<file path="src/rtl/tinyalu_arbiter_if.sv">
// rtl/tinyalu_arbiter_if.sv - requester bus and TinyALU handshake bundle for tinyalu_arbiter
interface tinyalu_arbiter_if #(
    parameter int NUM_REQ = 4
);
    // Requester side
    logic [NUM_REQ-1:0]   req_valid;
    logic [8*NUM_REQ-1:0] req_A;
    logic [8*NUM_REQ-1:0] req_B;
    logic [3*NUM_REQ-1:0] req_op;
    logic [NUM_REQ-1:0]   req_grant;
    logic                 rsp_valid;
    logic [2:0]           rsp_id;
    logic [15:0]          rsp_result;
    logic                 rsp_error;

    // TinyALU side
    logic [7:0]           alu_A;
    logic [7:0]           alu_B;
    logic [2:0]           alu_op;
    logic                 alu_start;
    logic                 alu_done;
    logic [15:0]          alu_result;

    // The arbiter itself
    modport slave (
        input  req_valid, req_A, req_B, req_op,
        output req_grant, rsp_valid, rsp_id, rsp_result, rsp_error,
        output alu_A, alu_B, alu_op, alu_start,
        input  alu_done, alu_result
    );

    // The requesters plus the TinyALU instance, seen as one environment
    modport master (
        output req_valid, req_A, req_B, req_op,
        input  req_grant, rsp_valid, rsp_id, rsp_result, rsp_error,
        input  alu_A, alu_B, alu_op, alu_start,
        output alu_done, alu_result
    );
endinterface

</file>
<file path="src/rtl/tinyalu_arbiter.sv">
// rtl/tinyalu_arbiter.sv - round-robin scheduler sharing one TinyALU; optional counters via TINYALU_ARB_STATS_EN
module tinyalu_arbiter #(
    parameter int NUM_REQ = 4,
    parameter int TIMEOUT = 15
) (
    input  logic              clk,
    input  logic              reset_n,
    tinyalu_arbiter_if.slave  bus
`ifdef TINYALU_ARB_STATS_EN
    ,
    output logic [15:0]       stat_ops,
    output logic [15:0]       stat_errs
`endif
);

    typedef enum logic [1:0] {
        IDLE = 2'd0,
        EXEC = 2'd1,
        RESP = 2'd2
    } state_t;

    localparam logic [2:0] LAST_INIT = 3'(NUM_REQ - 1);
    localparam logic [7:0] CNT_LAST  = 8'(TIMEOUT - 1);
    localparam logic [3:0] NUM_REQ4  = 4'(NUM_REQ);

    // Registered state and outputs
    state_t             r_state;
    logic [2:0]         r_last;
    logic [7:0]         r_cnt;
    logic [NUM_REQ-1:0] r_grant;
    logic [7:0]         r_alu_A;
    logic [7:0]         r_alu_B;
    logic [2:0]         r_alu_op;
    logic               r_alu_start;
    logic [2:0]         r_id;
    logic [15:0]        r_res;
    logic               r_err;
    logic               r_rsp_valid;
    logic [15:0]        r_rsp_result;
    logic               r_rsp_error;

    // Next-state values
    state_t             w_state_nxt;
    logic [2:0]         w_last_nxt;
    logic [7:0]         w_cnt_nxt;
    logic [NUM_REQ-1:0] w_grant_nxt;
    logic [7:0]         w_alu_A_nxt;
    logic [7:0]         w_alu_B_nxt;
    logic [2:0]         w_alu_op_nxt;
    logic               w_alu_start_nxt;
    logic [2:0]         w_id_nxt;
    logic [15:0]        w_res_nxt;
    logic               w_err_nxt;
    logic               w_rsp_valid_nxt;
    logic [15:0]        w_rsp_result_nxt;
    logic               w_rsp_error_nxt;

    // Requester buses widened to the 8-requester maximum so a 3-bit index
    // always selects exactly one lane.
    logic [7:0]         w_valid8;
    logic [63:0]        w_reqA64;
    logic [63:0]        w_reqB64;
    logic [23:0]        w_op24;

    logic               w_found;
    logic [2:0]         w_win;
    logic [3:0]         w_cand4;
    logic [4:0]         w_op_base;
    logic [7:0]         w_win_A;
    logic [7:0]         w_win_B;
    logic [2:0]         w_win_op;
    logic               w_win_alu;

    assign w_valid8 = 8'(bus.req_valid);
    assign w_reqA64 = 64'(bus.req_A);
    assign w_reqB64 = 64'(bus.req_B);
    assign w_op24   = 24'(bus.req_op);

    // Round-robin search: first valid requester starting just after the last winner
    always_comb begin
        w_found = 1'b0;
        w_win   = 3'd0;
        w_cand4 = 4'd0;
        for (int k = 1; k <= NUM_REQ; k++) begin
            w_cand4 = {1'b0, r_last} + 4'(k);
            if (w_cand4 >= NUM_REQ4) begin
                w_cand4 = w_cand4 - NUM_REQ4;
            end
            if (!w_found && w_valid8[w_cand4[2:0]]) begin
                w_found = 1'b1;
                w_win   = w_cand4[2:0];
            end
        end
    end

    // Operand and op code of the current round-robin winner
    always_comb begin
        w_op_base = 5'(w_win) * 5'd3;
        w_win_A   = w_reqA64[{w_win, 3'b000} +: 8];
        w_win_B   = w_reqB64[{w_win, 3'b000} +: 8];
        w_win_op  = w_op24[w_op_base +: 3];
        // Only add, and, xor and mul are sent to the ALU
        w_win_alu = (w_win_op >= 3'b001) && (w_win_op <= 3'b100);
    end

    // Next-state and registered-output logic of the scheduler FSM
    always_comb begin
        w_state_nxt      = r_state;
        w_last_nxt       = r_last;
        w_cnt_nxt        = r_cnt;
        w_grant_nxt      = '0;
        w_alu_A_nxt      = r_alu_A;
        w_alu_B_nxt      = r_alu_B;
        w_alu_op_nxt     = r_alu_op;
        w_alu_start_nxt  = r_alu_start;
        w_id_nxt         = r_id;
        w_res_nxt        = r_res;
        w_err_nxt        = r_err;
        w_rsp_valid_nxt  = 1'b0;
        w_rsp_result_nxt = r_rsp_result;
        w_rsp_error_nxt  = r_rsp_error;

        case (r_state)
            IDLE: begin
                if (w_found) begin
                    for (int i = 0; i < NUM_REQ; i++) begin
                        w_grant_nxt[i] = (3'(i) == w_win);
                    end
                    w_last_nxt   = w_win;
                    w_id_nxt     = w_win;
                    w_alu_A_nxt  = w_win_A;
                    w_alu_B_nxt  = w_win_B;
                    w_alu_op_nxt = w_win_op;
                    w_cnt_nxt    = 8'd0;
                    if (w_win_alu) begin
                        w_alu_start_nxt = 1'b1;
                        w_state_nxt     = EXEC;
                    end else begin
                        // no_op and illegal codes are answered without the ALU
                        w_res_nxt   = 16'h0000;
                        w_err_nxt   = (w_win_op != 3'b000);
                        w_state_nxt = RESP;
                    end
                end
            end

            EXEC: begin
                if (bus.alu_done) begin
                    // A done on the last allowed cycle still counts as success
                    w_alu_start_nxt  = 1'b0;
                    w_rsp_valid_nxt  = 1'b1;
                    w_rsp_result_nxt = bus.alu_result;
                    w_rsp_error_nxt  = 1'b0;
                    w_state_nxt      = RESP;
                end else if (r_cnt == CNT_LAST) begin
                    w_alu_start_nxt  = 1'b0;
                    w_rsp_valid_nxt  = 1'b1;
                    w_rsp_result_nxt = 16'h0000;
                    w_rsp_error_nxt  = 1'b1;
                    w_state_nxt      = RESP;
                end else begin
                    w_cnt_nxt = r_cnt + 8'd1;
                end
            end

            RESP: begin
                // ALU results arrive with the pulse already raised; local
                // answers spend their first RESP cycle raising it.
                if (r_rsp_valid) begin
                    w_state_nxt = IDLE;
                end else begin
                    w_rsp_valid_nxt  = 1'b1;
                    w_rsp_result_nxt = r_res;
                    w_rsp_error_nxt  = r_err;
                end
            end

            default: begin
                w_state_nxt     = IDLE;
                w_alu_start_nxt = 1'b0;
            end
        endcase
    end

    // State and output registers; reset clears everything, including a live ALU start
    always_ff @(posedge clk or negedge reset_n) begin
        if (!reset_n) begin
            r_state      <= IDLE;
            r_last       <= LAST_INIT;
            r_cnt        <= 8'd0;
            r_grant      <= '0;
            r_alu_A      <= 8'd0;
            r_alu_B      <= 8'd0;
            r_alu_op     <= 3'd0;
            r_alu_start  <= 1'b0;
            r_id         <= 3'd0;
            r_res        <= 16'h0000;
            r_err        <= 1'b0;
            r_rsp_valid  <= 1'b0;
            r_rsp_result <= 16'h0000;
            r_rsp_error  <= 1'b0;
        end else begin
            r_state      <= w_state_nxt;
            r_last       <= w_last_nxt;
            r_cnt        <= w_cnt_nxt;
            r_grant      <= w_grant_nxt;
            r_alu_A      <= w_alu_A_nxt;
            r_alu_B      <= w_alu_B_nxt;
            r_alu_op     <= w_alu_op_nxt;
            r_alu_start  <= w_alu_start_nxt;
            r_id         <= w_id_nxt;
            r_res        <= w_res_nxt;
            r_err        <= w_err_nxt;
            r_rsp_valid  <= w_rsp_valid_nxt;
            r_rsp_result <= w_rsp_result_nxt;
            r_rsp_error  <= w_rsp_error_nxt;
        end
    end

    assign bus.req_grant  = r_grant;
    assign bus.rsp_valid  = r_rsp_valid;
    assign bus.rsp_id     = r_id;
    assign bus.rsp_result = r_rsp_result;
    assign bus.rsp_error  = r_rsp_error;
    assign bus.alu_A      = r_alu_A;
    assign bus.alu_B      = r_alu_B;
    assign bus.alu_op     = r_alu_op;
    assign bus.alu_start  = r_alu_start;

`ifdef TINYALU_ARB_STATS_EN
    logic [15:0] r_stat_ops;
    logic [15:0] r_stat_errs;

    // Saturating response and error counters, advanced once per response pulse
    always_ff @(posedge clk or negedge reset_n) begin
        if (!reset_n) begin
            r_stat_ops  <= 16'h0000;
            r_stat_errs <= 16'h0000;
        end else if (r_rsp_valid) begin
            if (r_stat_ops != 16'hFFFF) begin
                r_stat_ops <= r_stat_ops + 16'd1;
            end
            if (r_rsp_error && (r_stat_errs != 16'hFFFF)) begin
                r_stat_errs <= r_stat_errs + 16'd1;
            end
        end
    end

    assign stat_ops  = r_stat_ops;
    assign stat_errs = r_stat_errs;
`endif

endmodule

</file>
<file path="src/flat_wrapper.sv">
// flat-port wrapper written by rule: the top's interface ports become plain ports
module tinyalu_arbiter_flat 
#(
    parameter int NUM_REQ = 4,
    parameter int TIMEOUT = 15
)
  (clk, reset_n, bus_req_valid, bus_req_A, bus_req_B, bus_req_op, bus_req_grant, bus_rsp_valid, bus_rsp_id, bus_rsp_result, bus_rsp_error, bus_alu_A, bus_alu_B, bus_alu_op, bus_alu_start, bus_alu_done, bus_alu_result);
  tinyalu_arbiter_if #(.NUM_REQ(NUM_REQ)) bus_i ();
  input  logic clk;
  input  logic reset_n;
  input wire logic [$bits(bus_i.req_valid)-1:0] bus_req_valid;
  input wire logic [$bits(bus_i.req_A)-1:0] bus_req_A;
  input wire logic [$bits(bus_i.req_B)-1:0] bus_req_B;
  input wire logic [$bits(bus_i.req_op)-1:0] bus_req_op;
  output wire logic [$bits(bus_i.req_grant)-1:0] bus_req_grant;
  output wire logic [$bits(bus_i.rsp_valid)-1:0] bus_rsp_valid;
  output wire logic [$bits(bus_i.rsp_id)-1:0] bus_rsp_id;
  output wire logic [$bits(bus_i.rsp_result)-1:0] bus_rsp_result;
  output wire logic [$bits(bus_i.rsp_error)-1:0] bus_rsp_error;
  output wire logic [$bits(bus_i.alu_A)-1:0] bus_alu_A;
  output wire logic [$bits(bus_i.alu_B)-1:0] bus_alu_B;
  output wire logic [$bits(bus_i.alu_op)-1:0] bus_alu_op;
  output wire logic [$bits(bus_i.alu_start)-1:0] bus_alu_start;
  input wire logic [$bits(bus_i.alu_done)-1:0] bus_alu_done;
  input wire logic [$bits(bus_i.alu_result)-1:0] bus_alu_result;
  assign bus_i.req_valid = bus_req_valid;
  assign bus_i.req_A = bus_req_A;
  assign bus_i.req_B = bus_req_B;
  assign bus_i.req_op = bus_req_op;
  assign bus_req_grant = bus_i.req_grant;
  assign bus_rsp_valid = bus_i.rsp_valid;
  assign bus_rsp_id = bus_i.rsp_id;
  assign bus_rsp_result = bus_i.rsp_result;
  assign bus_rsp_error = bus_i.rsp_error;
  assign bus_alu_A = bus_i.alu_A;
  assign bus_alu_B = bus_i.alu_B;
  assign bus_alu_op = bus_i.alu_op;
  assign bus_alu_start = bus_i.alu_start;
  assign bus_i.alu_done = bus_alu_done;
  assign bus_i.alu_result = bus_alu_result;
  tinyalu_arbiter #(.NUM_REQ(NUM_REQ), .TIMEOUT(TIMEOUT)) u_core (.clk(clk), .reset_n(reset_n), .bus(bus_i));
endmodule
</file>
<file path="config.mk">
export PLATFORM = asap7
export DESIGN_NAME = tinyalu_arbiter_flat
export DESIGN_NICKNAME = d
export VERILOG_FILES = /design/src/rtl/tinyalu_arbiter_if.sv /design/src/rtl/tinyalu_arbiter.sv /design/src/flat_wrapper.sv
export SDC_FILE = /design/constraint.sdc
export NUM_CORES = 1
export LEC_CHECK = 0
export ABC_AREA = 0
export BUFFER_PORTS_ARGS = -buffer_cell BUFx2_ASAP7_75t_R
export CORE_MARGIN = 1
export CORE_UTILIZATION = 39
export CORNER = TC
export DETAILED_ROUTE_END_ITERATION = 6
export GPL_TIMING_DRIVEN = 0
export HOLD_SLACK_MARGIN = 10.0
export PLACE_DENSITY_LB_ADDON = 0.25
export SYNTH_ARGS = -nofsm -noshare
export SYNTH_HDL_FRONTEND = slang
export SYNTH_SLANG_ARGS = --single-unit
</file>
<file path="constraint.sdc">
# times in ps, capacitances in fF
create_clock -name clk -period 710 [get_ports clk]
set_input_delay 35.5 -clock clk [delete_from_list [all_inputs] [get_ports clk]]
set_output_delay 35.5 -clock clk [all_outputs]
set_load 2 [all_outputs]
</file>
==> impl_metrics.py, run 1 <==
metrics = {
    "run_status": {
        "outcome": "completed",
    },
    "sta": {
        "finalCriticalPeriod_ps": 361,
        "clock-skew-final_ps": 3.76,
        "final_hold_viol_count": 0,
        "finalCritPeriodShare_pct": 50.8,
        "setup_violations": 0,
        "max_slew.worst_pin.slew_ps": 262,
        "slew_headroom_pct": 18.3,
        "max_freq_ghz": 2.77,
        "grt_setup_unrepaired": "no",
        "timing.setup.tns_ps": 0,
        "drv_slew": 0,
    },
    "critical_path": {
        "crit_end": "u_core.bus.alu_start$_DFFE_PN0P_",
        "cp.arrival_ps": 406,
        "end_kind": "register",
        "cpPeakStageDelay_ps": 85,
        "path_class": "reg2reg",
        "crit_required_ps": 756,
        "slowest_stage": "DFFASRHQNx1",
        "crit_chain": "NAND2x1, AO22x1, AOI221x1, AND3x1, OR4x1, NOR2x2, XNOR2x1, AO21x2",
        "cp-startpoint": "u_core.r_last[1]$_DFFE_PN1P_",
        "r2r_cells": 8,
        "crit_path_start_kind": "register",
        "r2r_end": "u_core.bus.alu_start$_DFFE_PN0P_",
        "r2r_start": "u_core.r_last[1]$_DFFE_PN1P_",
        "r2r_slack_ps": 349,
        "worst-path-max-fanout": 9,
    },
    "global_route": {
        "use_m3_pct": 16.5,
        "grt.total_usage_pct": 8.64,
        "m4_usage_pct": 2.68,
        "grt_pass1_wl_um": 1860,
        "busiest_layer": "M2",
        "grt_max_degree": 58,
        "grt_pass1_vias": 4026,
        "grt_overflow": 0,
        "global_route.usage.m2_pct": 18.5,
    },
    "clock_network": {
        "cts_setup_buffers": 0,
        "cts_tree": "built",
        "cts-resized-gates": 0,
        "cts_sinks": 57,
        "cts_root_buf": "BUFx4",
        "clk_latency_ps": 61,
        "cts_max_path_buffers": 2,
        "path_clk_slew_ps": 20,
        "cts-htree-levels": 3,
        "cts_buffers": 9,
    },
    "detailed_routing": {
        "via_per_inst": 6.31,
        "firstDrtPassIters": 3,
        "m2_length_um": 416,
        "dr_wl_m3_um": 551,
        "drc": 0,
        "drtIter0Drc": 72,
        "wirelength_um": 1200,
        "final_antenna_net_count": 0,
        "vias": 4140,
        "wl_per_cell_um": 1.83,
        "wl_m4_um": 120,
    },
    "yosys": {
        "yosys_warnings": 1,
        "synth_area_um2": 47.2,
        "ys_seq_area_share_pct": 45.7,
        "syn_inst": 346,
        "ys_ff_latch": 57,
        "netlist-cell-type-count": 34,
        "synth_area_per_cell_um2": 0.137,
    },
    "placement": {
        "portBuffers": 142,
        "dp_hpwl_um": 925,
        "gp_congestion": 0.559,
    },
    "floorplan": {
        "dieArea_um2": 169,
        "core_um2": 118,
        "ios": 144,
        "rows": 40,
        "die_x_um": 13.0,
        "initial_core_util_pct": 39.9,
        "die_height_um": 13.0,
    },
    "power_and_ir_drop": {
        "p_leak_nw": 45.2,
        "ir_drop_mv": 3.70,
        "p_per_area_nw_per_um2": 8460,
        "finalPower_mw": 0.554,
    },
    "finish": {
        "n_antenna_cell": 0,
        "drive_above_1_share_pct": 44.1,
        "area_delta_synth_final_pct": 38.5,
        "fin_nets": 670,
        "fillCellCount": 637,
    },
    "min_path": {
        "hold_class": "in2reg",
        "min-delay-start": "bus_req_B[25]",
    },
    "flow_run": {
        "max_cap_violations": 0,
    },
}
## power breakdown
part / switching (mW) / internal [mW]
combinational: 0.163 / 0.150
clock: 0.0358 / 0.0455
sequential: 0.0258 / 0.134
total: 0.225 / 0.329
## cell usage after synthesis
library cell  number  area share (%)
AND5x1             1            0.25
AND3x1            38             7.0
OR4x1              6             1.3
XOR2x2             2            0.68
AND2x2            21             3.9
AO221x2            1            0.34
INVx2              2            0.25
DFFASRHQNx1       57              46
AO222x2           13             4.8
OAI21x1           10             2.5
NOR3x1             1            0.34
AO32x1             1            0.25
AOI21x1            7             1.7
BUFx2             13             2.0
AO21x2             3            0.65
BUFx3              4            0.74
NOR2x2             1            0.31
NOR2x1            17             3.1
OR2x2              4            0.74
OR5x1              2            0.49
OR3x1              8             1.5
INVx1             54             5.0
AO21x1            50             9.3
TIEHIx1            1           0.093
AO22x1             4             1.1
BUFx4f             2            0.49
NAND2x2            1            0.31
TIELOx1            1           0.093
OA211x2            3            0.74
NAND2x1            6             1.1
XNOR2x1            1            0.37
AOI221x1           1            0.43
BUFx6f             2            0.62
OA21x2             8             1.7
## stage by stage
stage	hold slack (ps)	cell area [um^2]	utilization (%)	worst slack, ps	instances
floorplan	8.83	49.7	-	377	402
finish	20.0	65.4	55.3	349	656
detailed placement	57.7	62.4	52.7	355	624
CTS	18.3	65.4	55.3	351	656
global placement	56.4	62.4	52.7	357	624
global route	16.7	65.4	55.3	338	656
## per-layer routing
metal / vias to the layer above / part of all wire, %
M4: 107 / 10
M1: 1573 / -
M6: 0 / 0
M5: 0 / 9.3
M7: - / 0
M2: 2167 / 35
M3: 293 / 46
## cell families after synthesis
| logic type | after synthesis | share of synthesized area (%) |
|---|---|---|
| XOR/XNOR | 3 | 1.05 |
| AND/OR/NAND/NOR | 106 | 20.4 |
| buffers and inverters | 77 | 9.10 |
| flip-flops | 57 | 45.7 |
| AO/OA/AOI/OAI | 101 | 23.5 |
| other | 2 | 0.185 |
## state kept, by name, summed over array words and instances (netlist names)
register	cells
u_core.bus.alu_A	8
u_core.r_cnt	8
u_core.bus.rsp_error	1
u_core.r_err	1
u_core.bus.rsp_result	16
u_core.bus.alu_start	1
u_core.bus.rsp_valid	1
u_core.bus.req_grant	4
u_core.r_state	2
u_core.bus.alu_op	3
u_core.bus.alu_B	8
u_core.r_last	2
u_core.bus.rsp_id	2
## critical path, delay by kind of cell (launching register included)
kind | cells | cell delay (ps)
AND/OR/NAND/NOR | 4 | 123
XOR/XNOR | 1 | 30
flip-flops | 1 | 85
AO/OA/AOI/OAI | 3 | 104
## cells in the final DEF (no fill, tap or decap), drive strengths merged
master | netlist | routed
BUF | 21 | 192
INV | 56 | 59
DFFASRHQN | 57 | 57
TIEHI | 1 | 57
AO21 | 53 | 53
AND3 | 38 | 38
AND2 | 21 | 21
NOR2 | 18 | 18
AO222 | 13 | 13
OAI21 | 10 | 10
OR3 | 8 | 8
OA21 | 8 | 8
AOI21 | 7 | 7
NAND2 | 7 | 7
OR4 | 6 | 6
AO22 | 4 | 4
OR2 | 4 | 4
OA211 | 3 | 3
OR5 | 2 | 2
XOR2 | 2 | 2
AOI221 | 1 | 1
AO32 | 1 | 1
AO221 | 1 | 1
NOR3 | 1 | 1
AND5 | 1 | 1
XNOR2 | 1 | 1
TIELO | 1 | 1
## area by class of cell
| cell class | instances | area, um^2 | share of cell area [%] |
|---|---|---|---|
| tap | 80 | 2.33 | 3.56 |
| inverter | 56 | 2.48 | 3.79 |
| timing repair buffer | 158 | 11.5 | 17.6 |
| tie | 58 | 2.54 | 3.88 |
| clock buffer | 13 | 1.68 | 2.56 |
| clock inverter | 3 | 0.233 | 0.356 |
| buffer | 21 | 1.82 | 2.78 |
| multi-input combinational | 210 | 21.2 | 32.5 |
| sequential | 57 | 21.6 | 33.0 |
## worst min path at each step
| stage | to | slack, ps | depth (start not counted) |
|---|---|---|---|
| 5_1_grt | u_core.bus.alu_B[1]$_DFFE_PN0P_ | 17 | 3 |
| 6_report | u_core.bus.alu_B[1]$_DFFE_PN0P_ | 20 | 3 |
| 3_3_place_gp | u_core.bus.rsp_error$_DFFE_PN0P_ | 56 | 1 |
| 4_1_cts | u_core.bus.alu_B[1]$_DFFE_PN0P_ | 18 | 3 |
| 3_5_place_dp | u_core.bus.rsp_id[1]$_DFFE_PN0P_ | 58 | 1 |
| 2_1_floorplan | u_core.r_last[0]$_DFFE_PN1P_ | 9 | 0 |
## repair_timing
| action | CTS | global route |
|---|---|---|
| hold buffers | 16 | 0 |
| setup endpoints to repair | 0 | 0 |
| endpoints found under the hold margin | 16 | 0 |
Power figures use the tool's default switching activity.
==> run 2: changes to the inputs <==
==> constraint.sdc (replaced) <==
# times in ps, capacitances in fF
create_clock -name clk -period 330 [get_ports clk]
set_input_delay 16.5 -clock clk [delete_from_list [all_inputs] [get_ports clk]]
set_output_delay 16.5 -clock clk [all_outputs]
set_load 2 [all_outputs]
==> run 2 against run 1 <==
Compared with the run above: worst setup slack got worse by 370 ps; critical endpoint is now u_core.r_state[0]$_DFFE_PN0P_; flip-flop and latch count did not move; highest routed layer unchanged; cell count rose by 8.5%; design area rose by 7.1%; via count rose by 5.6%; the run now ends with negative setup slack unresolved.
==> impl_metrics.py, run 2 (same netlist as run 1, synthesis figures left out) <==
metrics = {
    "run_status": {
        "outcome": "finished, violations left",
        "violations": "negative setup slack",
    },
    "clock_network": {
        "cts-htree-levels": 3,
        "cts_root_buf": "BUFx4",
        "clk_latency_ps": 62,
        "path_clk_slew_ps": 20,
        "cts_sinks": 57,
        "cts_tree": "built",
        "cts_buffers": 9,
        "cts_max_path_buffers": 2,
    },
    "sta": {
        "setup_violations": 16,
        "max_slew.worst_pin.slew_ps": 287,
        "max_freq_ghz": 2.89,
        "timing.setup.tns_ps": -117,
        "worst_slack_ps": -15.5,
        "finalCriticalPeriod_ps": 346,
        "final_hold_viol_count": 0,
        "finalCritPeriodShare_pct": 105,
        "clock-skew-final_ps": 3.75,
        "grt_setup_unrepaired": "yes",
        "drv_slew": 0,
        "slew_headroom_pct": 10.4,
        "whs_ps": 8.46,
    },
    "power_and_ir_drop": {
        "power.share.combinational_pct": 58.5,
        "switching_share_pct": 39.5,
        "finalPower_mw": 1.26,
        "ir_drop_mv": 9.24,
        "p_leak_nw": 50.4,
        "p_per_area_nw_per_um2": 18000,
        "power_frac_clock_pct": 15.0,
        "p_seq_share_pct": 26.5,
        "p_int_mw": 0.764,
        "switchingPower_mw": 0.499,
    },
    "critical_path": {
        "crit_buf_inv": 0,
        "cp_top_family": "simple AND/OR/NAND/NOR gates",
        "cp.arrival_ps": 390,
        "cpPeakStageDelay_ps": 84,
        "slowest_stage": "DFFASRHQNx1",
        "path_class": "reg2reg",
        "end_kind": "register",
        "crit_chain": "AND2x2, AO21x1, AO221x2, AND3x1, OR4x1, NOR2x2, XNOR2x1, AO21x2",
        "cp-startpoint": "u_core.r_last[1]$_DFFE_PN1P_",
        "crit_required_ps": 374,
        "path_depth": 8,
        "r2r_cells": 8,
        "r2r_start": "u_core.r_last[1]$_DFFE_PN1P_",
        "crit_path_start_kind": "register",
        "worst-path-max-fanout": 7,
    },
    "floorplan": {
        "die_height_um": 13.0,
        "core_um2": 118,
        "die_x_um": 13.0,
        "initial_core_util_pct": 39.9,
        "rows": 40,
        "dieArea_um2": 169,
        "ios": 144,
    },
    "flow_run": {
        "max_cap_violations": 0,
    },
    "placement": {
        "dp_hpwl_um": 918,
        "placed_cell_area_um2": 62.4,
        "portBuffers": 142,
        "gp_congestion": 0.559,
    },
    "finish": {
        "final_util_pct": 59.2,
        "fin_area_um2": 70.1,
        "largest_reg_flops": 16,
        "layout_common_cells": "214 x BUFx2, 57 x DFFASRHQNx1, 57 x TIEHIx1, 54 x INVx1, 50 x AO21x1",
        "final_common_cell": "BUFx2",
        "multi_input_area_um2": 21.3,
        "fin_nets": 726,
        "n_antenna_cell": 0,
        "fillCellCount": 651,
        "seq_area_um2": 21.6,
        "drive_above_1_share_pct": 49.1,
        "area_delta_synth_final_pct": 48.4,
    },
    "detailed_routing": {
        "dr_wl_m3_um": 582,
        "drtIter0Drc": 76,
        "wl_per_cell_um": 1.76,
        "m2_length_um": 427,
        "wl_m4_um": 128,
        "vias": 4371,
        "via_per_inst": 6.14,
        "wirelength_um": 1250,
        "firstDrtPassIters": 4,
        "drc": 0,
        "final_antenna_net_count": 0,
    },
    "global_route": {
        "grt.total_usage_pct": 9.02,
        "grt_max_degree": 58,
        "grt_pass1_wl_um": 1950,
        "grt_pass1_vias": 4365,
        "grt_overflow": 0,
    },
    "min_path": {
        "hold_class": "in2async",
    },
}
run 2: changes by cell type in the layout (fill, tap and decap cells not counted), sizes merged:
cell  previous run  this run
BUF            192       249
INV             59        58
run 2: final timing paths:
check | endpoint | slack, ps
setup / recovery | u_core.r_state[0]$_DFFE_PN0P_ | -16
hold / removal | u_core.r_cnt[3]$_DFFE_PN0P_ | 8
setup reg to reg | u_core.r_state[0]$_DFFE_PN0P_ | -16
hold reg to reg | u_core.bus.rsp_error$_DFFE_PN0P_ | 56
max in group asynchronous | u_core.r_last[0]$_DFFE_PN1P_ | 217
min in group clk | u_core.bus.alu_A[1]$_DFFE_PN0P_ | 17
run 2: final cells by class:
| cell class | count | share of cell area, % |
|---|---|---|
| plain buffers | 21 | 2.75 |
| clock buffers | 14 | 2.72 |
| clock inverters | 2 | 0.229 |
| inverters | 56 | 3.56 |
| multi-input cells | 210 | 30.4 |
| flip-flops and latches | 57 | 30.8 |
| well taps | 80 | 3.33 |
| tie cells | 58 | 3.62 |
| repair buffers | 214 | 22.6 |
run 2: power by group through the flow:
stage	combinational (mW)	sequential, mW	clock (mW)
3_3_place_gp	0.667	0.347	0
6_report	0.739	0.335	0.189
5_1_grt	0.775	0.340	0.198
4_1_cts	0.717	0.335	0.191
2_1_floorplan	0.520	0.341	0
3_5_place_dp	0.673	0.348	0
run 2: worst reg2reg max path: stages, from the launching register on:
cell and delay (ps):
DFFASRHQNx1 84, AND2x2 34, AO21x1 26, AO221x2 48, AND3x1 22, OR4x1 47, NOR2x2 18, XNOR2x1 27
AO21x2 24
run 2: what timing repair did:
action | in CTS | in global routing
pin swaps | 9 | 5
setup buffers | 8 | 4
hold buffers | 59 | 1
gates resized for setup | 0 | 6
endpoints found under the hold margin | 46 | 1
setup endpoints to repair | 28 | 25
run 2: per-stage QoR:
| stage | cells | worst slack, ps |
|---|---|---|
| 2_1_floorplan | 402 | 0.236 |
| 3_5_place_dp | 624 | -26.1 |
| 6_report | 712 | -15.5 |
| 3_3_place_gp | 624 | -20.9 |
| 4_1_cts | 707 | -16.8 |
| 5_1_grt | 712 | -23.3 |
run 2: layer usage:
metal	up-vias	GRT usage [%]	part of all wire, %
M1	1686	-	-
M2	2296	18.8	34
M3	286	17.1	46
M4	103	3.71	10
M5	0	5.19	9.2
M6	0	0	0
M7	-	0	0
==> run 3: changes to the inputs <==
--- a/config.mk
+++ b/config.mk
@@ -10,6 +10,7 @@
 export CORE_MARGIN = 1
 export CORE_UTILIZATION = 39
 export CORNER = TC
+export CTS_BUF_LIST = BUFx8_ASAP7_75t_R
 export DETAILED_ROUTE_END_ITERATION = 6
 export GPL_TIMING_DRIVEN = 0
 export HOLD_SLACK_MARGIN = 10.0
==> run 3 against run 2 <==
Compared with the run above: the flow still finishes with violations (negative setup slack); cell count is 6.3% lower; highest routed layer unchanged; clock-buffer cell count shrank 4; clock skew fell by 1.2 ps; power down 1.8%; worst setup slack got worse by 0.97 ps; hold slack better by 0.37 ps; largest power group unchanged; global-route usage down 0.44 points.
==> impl_metrics.py, run 3 (same netlist as run 1, synthesis figures left out) <==
metrics = {
    "run_status": {
        "outcome": "finished, violations left",
        "violations": "negative setup slack",
    },
    "flow_run": {
        "max_cap_violations": 0,
    },
    "min_path": {
        "hold_class": "in2async",
    },
    "finish": {
        "multi_input_area_um2": 21.2,
        "area_delta_synth_final_pct": 41.3,
        "layout_common_cells": "170 x BUFx2, 57 x DFFASRHQNx1, 57 x TIEHIx1, 54 x INVx1, 50 x AO21x1",
        "drive_above_1_share_pct": 45.1,
        "n_antenna_cell": 0,
        "fin_nets": 681,
        "fillCellCount": 662,
        "final_util_pct": 56.4,
        "final_common_cell": "BUFx2",
        "seq_area_um2": 21.6,
        "largest_reg_flops": 16,
    },
    "sta": {
        "max_slew.worst_pin.slew_ps": 278,
        "grt_setup_unrepaired": "yes",
        "finalCriticalPeriod_ps": 346,
        "final_hold_viol_count": 0,
        "drv_slew": 0,
        "clock-skew-final_ps": 2.57,
        "max_freq_ghz": 2.89,
        "worst_slack_ps": -16.5,
        "whs_ps": 8.83,
        "setup_violations": 16,
        "finalCritPeriodShare_pct": 105,
        "slew_headroom_pct": 13.1,
    },
    "critical_path": {
        "cp.arrival_ps": 381,
        "r2r_slack_ps": -16,
        "crit_required_ps": 364,
        "worst-path-max-fanout": 7,
        "slowest_stage": "DFFASRHQNx1",
        "path_class": "reg2reg",
        "end_kind": "register",
        "cpPeakStageDelay_ps": 82,
        "crit_path_start_kind": "register",
        "crit_chain": "AND2x2, AO21x1, AO221x2, AND3x1, OR4x1, NOR2x2, XNOR2x1, AO21x2",
    },
    "global_route": {
        "grt_pass1_wl_um": 1860,
        "grt_overflow": 0,
        "grt.total_usage_pct": 8.59,
        "grt_max_degree": 58,
        "grt_pass1_vias": 4143,
    },
    "power_and_ir_drop": {
        "finalPower_mw": 1.24,
        "p_leak_nw": 47.1,
        "p_per_area_nw_per_um2": 18600,
        "ir_drop_mv": 8.57,
    },
    "floorplan": {
        "rows": 40,
        "core_um2": 118,
        "initial_core_util_pct": 39.9,
        "die_height_um": 13.0,
        "dieArea_um2": 169,
        "ios": 144,
        "die_x_um": 13.0,
    },
    "clock_network": {
        "cts-htree-levels": 3,
        "path_clk_slew_ps": 14,
        "cts_tree": "built",
        "cts_sinks": 57,
        "cts_max_path_buffers": 2,
        "clk_latency_ps": 52,
        "cts_buffers": 9,
        "cts_root_buf": "BUFx8",
    },
    "detailed_routing": {
        "wirelength_um": 1190,
        "wl_per_cell_um": 1.79,
        "via_per_inst": 6.20,
        "final_antenna_net_count": 0,
        "drtIter0Drc": 80,
        "drc": 0,
        "vias": 4138,
        "firstDrtPassIters": 4,
    },
    "placement": {
        "portBuffers": 142,
        "dp_hpwl_um": 918,
        "dp_slack_ps": -26.1,
        "gp_congestion": 0.559,
    },
}
==> run 3: cell count changes in the layout (fill, tap and decap cells not counted) <==
cell | before | now
BUFx2 | 214 | 170
BUFx8 | 1 | 10
BUFx4 | 9 | 0
BUFx4f | 1 | 2
INVx2 | 1 | 5
BUFx6f | 5 | 3
AND2x2 | 20 | 21
AND2x4 | 1 | 0
BUFx10 | 4 | 0
==> run 3: stage by stage <==
| step | area, um^2 | TNS, ps | cells |
|---|---|---|---|
| floorplan | 49.7 | 0 | 402 |
| global placement | 62.4 | -256 | 624 |
| detailed placement | 62.4 | -362 | 624 |
| CTS | 66.4 | -194 | 664 |
| global route | 66.7 | -325 | 667 |
| finish | 66.7 | -211 | 667 |
==> run 3: area by class of cell <==
type / instances / share of cell area, %
clock inverters: 6 / 0.590
flip-flops and latches: 57 / 32.4
plain buffers: 21 / 2.75
clock buffers: 10 / 2.62
tie cells: 58 / 3.80
well taps: 80 / 3.50
repair buffers: 169 / 18.8
multi-input cells: 210 / 31.8
inverters: 56 / 3.74
==> run 3: worst max-delay path, delay by kind of cell, from the launching register on <==
| kind | cells | cell delay (ps) |
|---|---|---|
| AOI/OAI and AO/OA | 3 | 97 |
| and+or+nand+nor | 4 | 119 |
| DFF | 1 | 82 |
| xor gates and xnor gates | 1 | 28 |
==> run 3: per-layer routing <==
layer  share of wire, %  vias up  track usage [%]  routed length (um)
M6                    0        0                0                   0
M4                  9.8      107             2.80                 117
M5                  9.9        0             5.36                 118
M3                   45      280             16.2                 541
M2                   35     2155             18.3                 417
M7                    0        -                0                   0
M1                    -     1596                -                   -
==> run 3: power by group <==
| part | switching (mW) | internal (mW) |
|---|---|---|
| clock | 0.0797 | 0.108 |
| sequential | 0.0464 | 0.290 |
| combinational | 0.369 | 0.348 |
| total | 0.495 | 0.745 |
==> run 3: final timing paths <==
path,from,to,depth (start not counted)
worst min-delay path,reset_n,u_core.r_cnt[3]$_DFFE_PN0P_,1
max in group asynchronous,reset_n,u_core.r_last[0]$_DFFE_PN1P_,1
min in group clk,bus_req_A[24],u_core.bus.alu_A[0]$_DFFE_PN0P_,3
worst max-delay path,u_core.r_last[1]$_DFFE_PN1P_,u_core.r_state[0]$_DFFE_PN0P_,8
worst max register to register,u_core.r_last[1]$_DFFE_PN1P_,u_core.r_state[0]$_DFFE_PN0P_,8
worst min register to register,u_core.bus.rsp_error$_DFFE_PN0P_,u_core.bus.rsp_error$_DFFE_PN0P_,1
==> run 3: repair_timing <==
item	CTS	global route
setup buffers	8	3
setup endpoints to repair	28	25
hold buffers	16	0
gates resized for setup	0	2
pin swaps	9	5
endpoints found under the hold margin	16	0
